--- src/rtl/counter_pkg.sv ---
// Shared types and helpers for the counter family.
package counter_pkg;

    localparam int unsigned COUNTER_DEFAULT_WIDTH = 4;

    typedef enum logic {
        UP   = 1'b0,
        DOWN = 1'b1
    } count_dir_e;

    // Next value of a counter that wraps between 0 and max in either direction.
    function automatic logic [31:0] next_count(
        input logic [31:0] count,
        input count_dir_e  dir,
        input logic [31:0] max
    );
        logic [31:0] nxt;
        if (dir == UP) begin
            nxt = (count == max) ? '0 : count + 32'd1;
        end else begin
            nxt = (count == '0) ? max : count - 32'd1;
        end
        return nxt;
    endfunction

endpackage

--- src/rtl/counter_tc_detect.sv ---
// Terminal-count comparator: flags the count value at which the next step wraps.
module counter_tc_detect
    import counter_pkg::*;
#(
    parameter int unsigned          WIDTH     = COUNTER_DEFAULT_WIDTH,
    parameter logic [WIDTH-1:0]     MAX_VALUE = '1
) (
    input  logic [WIDTH-1:0] count,
    input  logic             down,
    output logic             tc,
    output logic             wrap_cond
);

    logic at_max;
    logic at_zero;

    // Terminal value depends on direction; a step taken from it wraps.
    always_comb begin
        at_max    = (count == MAX_VALUE);
        at_zero   = (count == '0);
        tc        = down ? at_zero : at_max;
        wrap_cond = tc;
    end

endmodule

--- src/rtl/enable_counter.sv ---
// Up/down counter with enable, synchronous clear, terminal count and wrap pulse.
// Optional parallel load compiled in with COUNTER_LOAD_EN.
module enable_counter
    import counter_pkg::*;
#(
    parameter int unsigned          WIDTH     = COUNTER_DEFAULT_WIDTH,
    parameter logic [WIDTH-1:0]     MAX_VALUE = '1
) (
    input  logic             clk,
    input  logic             reset,
    input  logic             enable,
    input  logic             clear,
    input  logic             down,
`ifdef COUNTER_LOAD_EN
    input  logic             load,
    input  logic [WIDTH-1:0] load_value,
`endif
    output logic [WIDTH-1:0] count,
    output logic             tc,
    output logic             wrap
);

    count_dir_e       dir;
    logic             wrap_cond;
    logic [WIDTH-1:0] count_nxt;
    logic             wrap_nxt;

    counter_tc_detect #(
        .WIDTH     (WIDTH),
        .MAX_VALUE (MAX_VALUE)
    ) u_tc_detect (
        .count     (count),
        .down      (down),
        .tc        (tc),
        .wrap_cond (wrap_cond)
    );

    // Priority: clear, then load (if present), then enabled step, else hold.
    always_comb begin
        dir       = down ? DOWN : UP;
        count_nxt = count;
        wrap_nxt  = 1'b0;
        if (clear) begin
            count_nxt = '0;
        end
`ifdef COUNTER_LOAD_EN
        else if (load) begin
            count_nxt = (load_value > MAX_VALUE) ? MAX_VALUE : load_value;
        end
`endif
        else if (enable) begin
            count_nxt = WIDTH'(next_count(32'(count), dir, 32'(MAX_VALUE)));
            wrap_nxt  = wrap_cond;
        end
    end

    // Count and wrap-pulse registers, cleared asynchronously by reset.
    always_ff @(posedge clk or negedge reset) begin
        if (!reset) begin
            count <= '0;
            wrap  <= 1'b0;
        end else begin
            count <= count_nxt;
            wrap  <= wrap_nxt;
        end
    end

endmodule

--- config.mk ---
export PLATFORM = ihp-sg13g2
export DESIGN_NAME = enable_counter
export DESIGN_NICKNAME = d
export VERILOG_FILES = /design/src/rtl/counter_pkg.sv /design/src/rtl/counter_tc_detect.sv /design/src/rtl/enable_counter.sv
export SDC_FILE = /design/constraint.sdc
export NUM_CORES = 1
export LEC_CHECK = 0
export ABC_AREA = 1
export BUFFER_PORTS_ARGS = -buffer_cell sg13g2_buf_2
export CORE_AREA = 18 18 81 84
export CTS_CLUSTER_SIZE = 4
export DETAILED_ROUTE_END_ITERATION = 12
export DIE_AREA = 0 0 99 102
export MAX_ROUTING_LAYER = Metal4
export SYNTH_ARGS = -nofsm -noshare
export SYNTH_HDL_FRONTEND = slang
export SYNTH_SLANG_ARGS = --single-unit
--- constraint.sdc ---
create_clock -name clk -period 0.8 [get_ports clk]
set_input_delay 0.08 -clock clk [delete_from_list [all_inputs] [get_ports clk]]
set_output_delay 0.08 -clock clk [all_outputs]
set_load 0.02 [all_outputs]
==> reports/results.txt, run 1 <==
Worst EP arrival: 760 ps
CTS Buf Count: 3
largest net degree at the start of global routing: 7
Area Growth Syn to Fin: 34.4%
top layer used by detailed routing: Metal4
dpl hpwl: 951 µm
power density over the cells: 882 mW/mm²
Pint: 0.500 mW
max-fanout violation count: 0
cell taking the most area after synthesis: dfrbpq_1
worst path required time: 720 ps
DR WL Metal4: 21 µm
FF+latch count, synth: 5
ANT nets after route: 0
initial antenna violation count: 0
Worst setup endpoint: tc
clock share of power: 21.5%
Crit Path Class: register to output pin
Worst Hold Launch: clear
Mapped Cells: 39
final WL: 1200 µm
WHS Path Cells: 2
Net Count, Synth: 44
cell count after placement: 51
Antenna Cells: 0
Placer Congestion: 0.559
layout cell share with drive strength beyond 1: 41.7%
die width: 99 µm
worst r2r src: count[1]
clock tree buffer depth: 2
most common cell after layout, fill and taps aside: buf_2
WL Metal3: 528 µm
CTS Hold Buffers Added: 0
fill cell count: 311
Max Fclk: 1.19 GHz
First-pass DRT Iterations: 3
period utilisation layout: 105%
all-layer global routing usage: 2.68%
vias in the first global route: 336
Psw: 0.143 mW
R2R depth: 6
drt wl/cell: 20.0 µm
Lkg Pwr: 204 nW
CP max FO: 3
Util after Layout: 18.2%
row count: 17
clock latency on the worst-skew pair: 140 ps
final cell count without fillers: 60
Initial Util: 13.5%
fin. max-slew vios: 0
Worst Setup SP: count[1]
multi-input logic area: 281 µm²
# IOs: 11
Crit. End Element: output pin
R2R Setup Slk: 0 ps
count of different cell masters after synthesis: 15
worst-margin pin slew: 104 ps
Buffers on Ports: 10
DIE HEIGHT: 102 µm
Setup WS pre-CTS: 45.2 ps
PnR worst setup slack: -41.4 ps
first-pass GRT wire length: 2010 µm
Setup violations, final: 2
post-route Metal2 wirelength: 652 µm
clock tree sinks: 5
Area contributors post-synth: dfrbpq_1, nand2_1, nand2_2
final hold vios: 0
Final min period: 841 ps
synthesized cell area: 543 µm²
post-synthesis sequential area ratio: 45.2%
total number of vias: 304
Sw Ratio: 22.2%
H-tree lvl count: 1
drt drc: 0
failing checks: negative setup slack
Worst Hold Class: input port to register
CTS root buffer: buf_2
Reg-to-Reg End: wrap
fin nets: 66
Comb pwr share: 19.7%
Detailed Route Iter0 Violations: 17
Tap Cells: 0
Seq. cell area: 250 µm²
hold_ws: 75.1 ps
register clock-pin slew on the reported worst setup and hold paths: 40 ps
MaxCap Viol Count: 0
RSZ-0062 raised after global routing: yes
Core ar.: 0.00401 mm²
most frequent cells in the layout: buf_2, nand2_1, buf_1
Syn Area/Cell: 13.9 µm²
clock skew: 0.266 ps
status: finished with violations
CP startpoint kind: register
Max transition margin: 95.9%
CTS tree: built
vias per cell: 5.07
sequential fraction of design power: 58.9%
peak supply drop: 1450 µV
Die ar.: 0.0101 mm²
Yosys top cell area share: 45.2%
yosys warns: 1
GRT overflow: 0
cell families after synthesis:
| kind of cell | share of synthesized area (%) |
|---|---|
| buffers and inverters | 4.35 |
| and+or+nand+nor | 41.1 |
| AOI/OAI and AO/OA | 6.69 |
| xor gates and xnor gates | 2.68 |
| DFF | 45.2 |
repair_timing:
item                                    in CTS  in global routing
endpoints found under the setup margin       1                  4
pin swaps                                    2                  1
setup buffers                                5                  1
gates resized for setup                      3                  1
how the worst min path moves through the flow:
| stage | end | slack, ps |
|---|---|---|
| after floorplan | count[2] | 140 |
| after global placement | count[2] | 230 |
| after detailed placement | count[2] | 230 |
| after CTS | count[2] | 70 |
| after global routing | count[2] | 70 |
| final | count[2] | 80 |
flip-flops by register name (all words and copies together), names as in the netlist:
| name | cells |
|---|---|
| count | 4 |
| wrap | 1 |
final cells by class:
type	instances	share of cell area, %
Multi-Input combinational cell	30	38.6
Sequential cell	5	34.3
Timing Repair Buffer	17	19.4
Clock buffer	3	3.73
Inverter	4	3.23
Clock inverter	1	0.746
cells in the mapped netlist:
cell      number
a21oi_1        2
dfrbpq_1       5
inv_1          3
inv_2          1
nand2_1        9
nand2_2        4
nand2b_1       1
nand3_1        4
nor2_1         2
nor2_2         1
nor2b_1        1
nor2b_2        2
nor3_1         1
o21ai_1        2
xnor2_1        1
power by group through the flow:
stage                     sequential [mW]  combinational, mW  clock (mW)
after floorplan                     0.389             0.0548           0
after CTS                           0.378              0.126       0.144
after detailed placement            0.378              0.115           0
after global placement              0.378              0.111           0
after global routing                0.381              0.142       0.158
final                               0.379              0.127       0.138
worst max-delay path: stages (launching register included):
cell and delay (ps):
dfrbpq_2 200, nor2_2 70, nand3_1 90, nand2b_1 110, nand2_1 40, buf_2 100
per-layer routing:
metal / vias up / track usage, %
Metal5: - / -
Metal4: 0 / 0
Metal3: 4 / 3.23
Metal2: 131 / 4.65
Metal1: 169 / -
per-stage QoR:
step	setup TNS, ps	power, mW	instance area [µm²]
floorplan	0	0.444	543
CTS	-63.5	0.648	722
finish	-45.6	0.644	729
global placement	0	0.489	648
global route	-284	0.681	729
detailed placement	0	0.493	648
(Power assumes the default switching activity.)
==> run 2, diff against run 1 <==
--- a/config.mk
+++ b/config.mk
@@ -12,6 +12,7 @@
 export DETAILED_ROUTE_END_ITERATION = 12
 export DIE_AREA = 0 0 99 102
 export MAX_ROUTING_LAYER = Metal4
+export RECOVER_POWER = 25
 export SYNTH_ARGS = -nofsm -noshare
 export SYNTH_HDL_FRONTEND = slang
 export SYNTH_SLANG_ARGS = --single-unit
==> constraint.sdc (replaced) <==
create_clock -name clk -period 0.8 [get_ports clk]
set_input_delay 0.24 -clock clk [delete_from_list [all_inputs] [get_ports clk]]
set_output_delay 0.24 -clock clk [all_outputs]
set_load 0.02 [all_outputs]
==> reports/results.txt, run 2 (synthesis gave the netlist of run 1 again) <==
Detailed Route Iter0 Violations: 20 (+3)
Max transition margin: 94.5% (-1.3 points)
die width: 99 µm (unchanged)
clock latency on the worst-skew pair: 140 ps (about the same)
First-pass DRT Iterations: 4 (+1)
DIE HEIGHT: 102 µm (unchanged)
crit-path max cell delay: 200 ps (about the same)
Worst Hold Launch: clear
row count: 17 (unchanged)
CP max-delay cell: dfrbpq_2
max reg flops: 4 (unchanged)
max-fanout violation count: 0 (unchanged)
Crit. End Element: output pin
R2R depth: 6 (unchanged)
Initial Util: 13.5% (unchanged)
Setup violations, final: 2 (unchanged)
status: finished with violations
fill cell count: 300 (-3.5%)
CTS root buffer: buf_2
Area Growth Syn to Fin: 55.2%
R2R Setup Slk: 10 ps (about the same)
Most flops, register: count
drt drc: 0 (unchanged)
initial antenna violation count: 0 (unchanged)
Worst EP arrival: 740 ps (-20 ps)
cells along the critical path: nand2_2, nor2b_2, nand3_1, nand2_2, buf_8
fin nets: 72 (+9.1%)
CTS Buf Count: 3 (unchanged)
CP delay by family, top: simple AND/OR/NAND/NOR gates
layout cell share with drive strength beyond 1: 43.9% (+2.3 points)
Buffers on Ports: 10 (unchanged)
Placer Congestion: 0.559 (unchanged)
Die ar.: 0.0101 mm² (unchanged)
WHS Path Cells: 2 (unchanged)
Crit path top cell by count: nand2_2
first-pass GRT wire length: 2050 µm (+2.2%)
CTS tree: built
RSZ-0062 raised after global routing: yes
failing checks: negative setup slack
fin. max-slew vios: 0 (unchanged)
# IOs: 11 (unchanged)
DR WL Metal4: 15 µm (-29%)
vias in the first global route: 340 (+1.2%)
Seq. cell area: 250 µm² (unchanged)
Worst Hold Class: input port to register
worst-margin pin slew: 137 ps (+33.2 ps)
all-layer global routing usage: 2.75% (+0.072 points)
post-route Metal2 wirelength: 729 µm (+12%)
Crit Path Class: register to output pin
power density over the cells: 809 mW/mm² (-8.3%)
CP startpoint kind: register
peak supply drop: 760 µV (-48%)
CTS Hold Buffers Added: 0 (unchanged)
Final min period: 984 ps (+142 ps)
final WL: 1330 µm (+11%)
ANT nets after route: 0 (unchanged)
Lkg Pwr: 201 nW (-1.5%)
Reg-to-Reg End: count[2]
Regs by FF count: count: 4 flops, wrap: 1 flops
largest net degree at the start of global routing: 7 (unchanged)
WL Metal3: 587 µm (+11%)
most frequent cells in the layout: buf_2, buf_1, nand2_1, nand2_2
worst path required time: 560 ps (-160 ps)
vias per cell: 4.79 (-5.5%)
crit path buf inv count: 1 (unchanged)
worst r2r src: count[0]
register clock-pin slew on the reported worst setup and hold paths: 40 ps (about the same)
final hold vios: 0 (unchanged)
drt wl/cell: 20.2 µm (+0.74%)
clock skew: 2.30 ps (+2.04 ps)
Max Fclk: 1.02 GHz (-14%)
Antenna Cells: 0 (unchanged)
PnR worst setup slack: -184 ps (-142 ps)
Tap Cells: 0 (unchanged)
period utilisation layout: 123% (+18 points)
dpl hpwl: 1090 µm (+15%)
Worst Hold Path EP: count[2]
GRT overflow: 0 (unchanged)
Core ar.: 0.00401 mm² (unchanged)
MaxCap Viol Count: 0 (unchanged)
clock tree sinks: 5 (unchanged)
Power Total: 0.681 mW (+5.9%)
clock tree buffer depth: 2 (unchanged)
setup TNS: -203 ps (-157 ps)
H-tree lvl count: 1 (unchanged)
total number of vias: 316 (+3.9%)
multi-input logic area: 288 µm² (+2.6%)
CP max FO: 3 (unchanged)
-- run 2: timing repair --
action	4_1_cts	5_1_grt
endpoints found under the setup margin	4	8
pin swaps	2	2
gates resized for setup	3	8
setup buffers	4	2
-- run 2: worst reg2reg max path, delay by kind of cell (launching register included) --
family,cells,stage delay [ps]
simple gates,3,220
compound gates,1,70
buf+inv,2,170
flops,1,200
-- run 2: metal layers --
layer   up-vias  share of wire [%]  global-route usage, %
Metal1      182                  -                      -
Metal2      128                 55                   4.75
Metal3        6                 44                   3.34
Metal4        0                1.1                      0
Metal5        -                  0                      -
-- run 2: area by class of cell --
type                            instances  share of cell area (%)
Multi-Input combinational cell         30                    34.3
Sequential cell                         5                    29.7
Timing Repair Buffer                   23                    29.3
Clock buffer                            3                    3.23
Inverter                                4                    2.80
Clock inverter                          1                   0.647
-- run 2: stage by stage --
| step | hold WS, ps | area [µm²] | utilization, % | setup WS, ps | std cells |
|---|---|---|---|---|---|
| finish | 239 | 842 | 21.0 | -184 | 66 |
| detailed placement | 389 | 728 | 18.1 | -159 | 61 |
| global route | 230 | 842 | 21.0 | -252 | 66 |
| floorplan | 299 | 550 | - | -18.7 | 39 |
| global placement | 384 | 728 | 18.1 | -141 | 61 |
| CTS | 239 | 820 | 20.5 | -204 | 69 |
-- run 2: how the worst max path moves through the flow --
stage / startpoint / to / cells past startpoint
4_1_cts: count[0] / tc / 5
5_1_grt: count[1] / tc / 5
3_5_place_dp: down / tc / 6
2_1_floorplan: count[1] / tc / 4
3_3_place_gp: down / tc / 6
6_report: count[0] / tc / 5
-- run 2: report_power, final --
part           total [mW]  internal, mW  switching (mW)
registers           0.375         0.366         0.00902
clock network       0.137        0.0771          0.0593
logic               0.170        0.0889          0.0810
==> run 3, diff against run 2 <==
--- a/config.mk
+++ b/config.mk
@@ -13,6 +13,7 @@
 export DIE_AREA = 0 0 99 102
 export MAX_ROUTING_LAYER = Metal4
 export RECOVER_POWER = 25
+export SETUP_SLACK_MARGIN = 0.5
 export SYNTH_ARGS = -nofsm -noshare
 export SYNTH_HDL_FRONTEND = slang
 export SYNTH_SLANG_ARGS = --single-unit
==> constraint.sdc (replaced) <==
create_clock -name clk -period 1.2 [get_ports clk]
set_input_delay 0.36 -clock clk [delete_from_list [all_inputs] [get_ports clk]]
set_output_delay 0.36 -clock clk [all_outputs]
set_load 0.02 [all_outputs]
==> reports/results.txt, run 3 (synthesis gave the netlist of run 1 again) <==
power density over the cells: 489 mW/mm² (-40%)
Regs by FF count: count: 4 flops, wrap: 1 flops
Die ar.: 0.0101 mm² (unchanged)
crit-path max cell delay: 130 ps (-70 ps)
CP delay by family, top: simple AND/OR/NAND/NOR gates
Max Fclk: 0.842 GHz
final hold vios: 0 (unchanged)
setup TNS: 0 ps (+203 ps)
Core ar.: 0.00401 mm² (unchanged)
most frequent cells in the layout: buf_2, buf_1, nand2_2, buf_8, dfrbpq_2
Setup violations, final: 0 (-2)
Tap Cells: 0 (unchanged)
Antenna Cells: 0 (unchanged)
# IOs: 11 (unchanged)
clock skew: 2.17 ps (-0.137 ps)
Worst Hold Class: input port to register
Final Cell Area: 0.00100 mm² (+19%)
initial antenna violation count: 0 (unchanged)
worst path required time: 840 ps (+280 ps)
largest net degree at the start of global routing: 7 (unchanged)
fin. max-slew vios: 0 (unchanged)
register clock-pin slew on the reported worst setup and hold paths: 40 ps (about the same)
clock tree buffer depth: 2 (unchanged)
Lkg Pwr: 194 nW (-3.3%)
final cell count without fillers: 72 (+9.1%)
Crit. End Element: output pin
MaxCap Viol Count: 0 (unchanged)
worst-margin pin slew: 131 ps (-5.77 ps)
die width: 99 µm (unchanged)
GRT overflow: 0 (unchanged)
CTS tree: built
Worst Hold Launch: clear
total number of vias: 336 (+6.3%)
clock tree sinks: 5 (unchanged)
vias per cell: 4.67 (-2.5%)
most common cell after layout, fill and taps aside: buf_2
max reg flops: 4 (unchanged)
drt drc: 0 (unchanged)
Initial Util: 13.5% (unchanged)
First-pass DRT Iterations: 4 (unchanged)
fin nets: 78 (+8.3%)
Buffers on Ports: 10 (unchanged)
CP max-delay cell: nand3_1
all-layer global routing usage: 2.95% (+0.20 points)
status: completed
final WL: 1580 µm (+19%)
row count: 17 (unchanged)
period utilisation layout: 99.0%
layout cell share with drive strength beyond 1: 59.7% (+16 points)
area post-placement: 680 µm² (-6.5%)
crit path buf inv count: 3 (+2)
CP startpoint kind: input port
cells along the critical path: buf_16, inv_8, nor2b_2, nand3_1, nand2_2, buf_8
RSZ-0062 raised after global routing: yes
DIE HEIGHT: 102 µm (unchanged)
CP max FO: 3 (unchanged)
Worst EP arrival: 830 ps (+90 ps)
ANT nets after route: 0 (unchanged)
Final min period: 1190 ps
Placer Congestion: 0.559 (about the same)
drt wl/cell: 21.9 µm (+8.7%)
Max transition margin: 94.8% (+0.23 points)
fill cell count: 293 (-2.3%)
CTS root buffer: buf_2
clock latency on the worst-skew pair: 140 ps (about the same)
CTS Buf Count: 3 (unchanged)
peak supply drop: 1090 µV (+44%)
vias in the first global route: 319 (-6.2%)
Crit Path Class: input port to output pin
Most flops, register: count
max-fanout violation count: 0 (unchanged)
cell count after placement: 53 (-13%)
Util after Layout: 25.0% (+4.0 points)
worst r2r src: count[0]
Area Growth Syn to Fin: 84.6%
H-tree lvl count: 1 (unchanged)
first-pass GRT wire length: 2190 µm (+6.6%)
Detailed Route Iter0 Violations: 34 (+70%)
dpl hpwl: 994 µm (-8.7%)
CTS Hold Buffers Added: 0 (unchanged)
Worst Setup SP: down
[run 3: final timing paths]
kind / endpoint / slack (ps) / depth (start not counted)
setup / recovery: tc / 10 / 6
hold / removal: count[2] / 350 / 2
setup reg to reg: wrap / 380 / 6
hold reg to reg: count[2] / 400 / 3
max in group asynchronous: wrap / 700 / 1
min in group asynchronous: count[1] / 480 / 1
[run 3: final cells by class]
type,instances,area [µm²],share of cell area (%)
clock buffers,3,27.2,2.72
clock inverters,1,5.44,0.543
repair buffers,29,365,36.4
inverters,4,36.3,3.62
multi-input cells,30,314,31.3
flip-flops and latches,5,254,25.4
[run 3: per-layer routing]
| metal | vias up | part of all wire (%) | GRT usage (%) | wire [µm] |
|---|---|---|---|---|
| Metal1 | 195 | - | - | - |
| Metal2 | 141 | 68 | 6.11 | 1070 |
| Metal3 | 0 | 32 | 2.79 | 513 |
| Metal4 | 0 | 0 | 0 | 0 |
| Metal5 | - | 0 | - | 0 |
[run 3: worst reg2reg max path, stage delays in order (launching register included)]
cell	delay, ps
dfrbpq_2	210
nand2_2	60
nor2b_2	70
nand3_1	130
buf_1	100
buf_2	70
a21oi_2	50
[run 3: per-stage QoR]
stage	power [mW]	hold slack, ps	setup WS [ps]
finish	0.490	348	11.7
global route	0.517	341	-25.0
CTS	0.466	342	44.4
detailed placement	0.335	320	-8.07
global placement	0.332	313	2.02
floorplan	0.300	331	196
[run 3: power by group]
group	internal, mW	switching (mW)	total, mW
Combinational	0.0809	0.0617	0.143
Sequential	0.245	0.00945	0.255
Clock	0.0514	0.0409	0.0925
[run 3: repair_timing]
action / CTS / global route
setup buffers: 8 / 7
endpoints found under the hold margin: 0 / 0
endpoints found under the setup margin: 9 / 11
pin swaps: 6 / 4
cloned: 0 / 0
resized for setup: 12 / 17
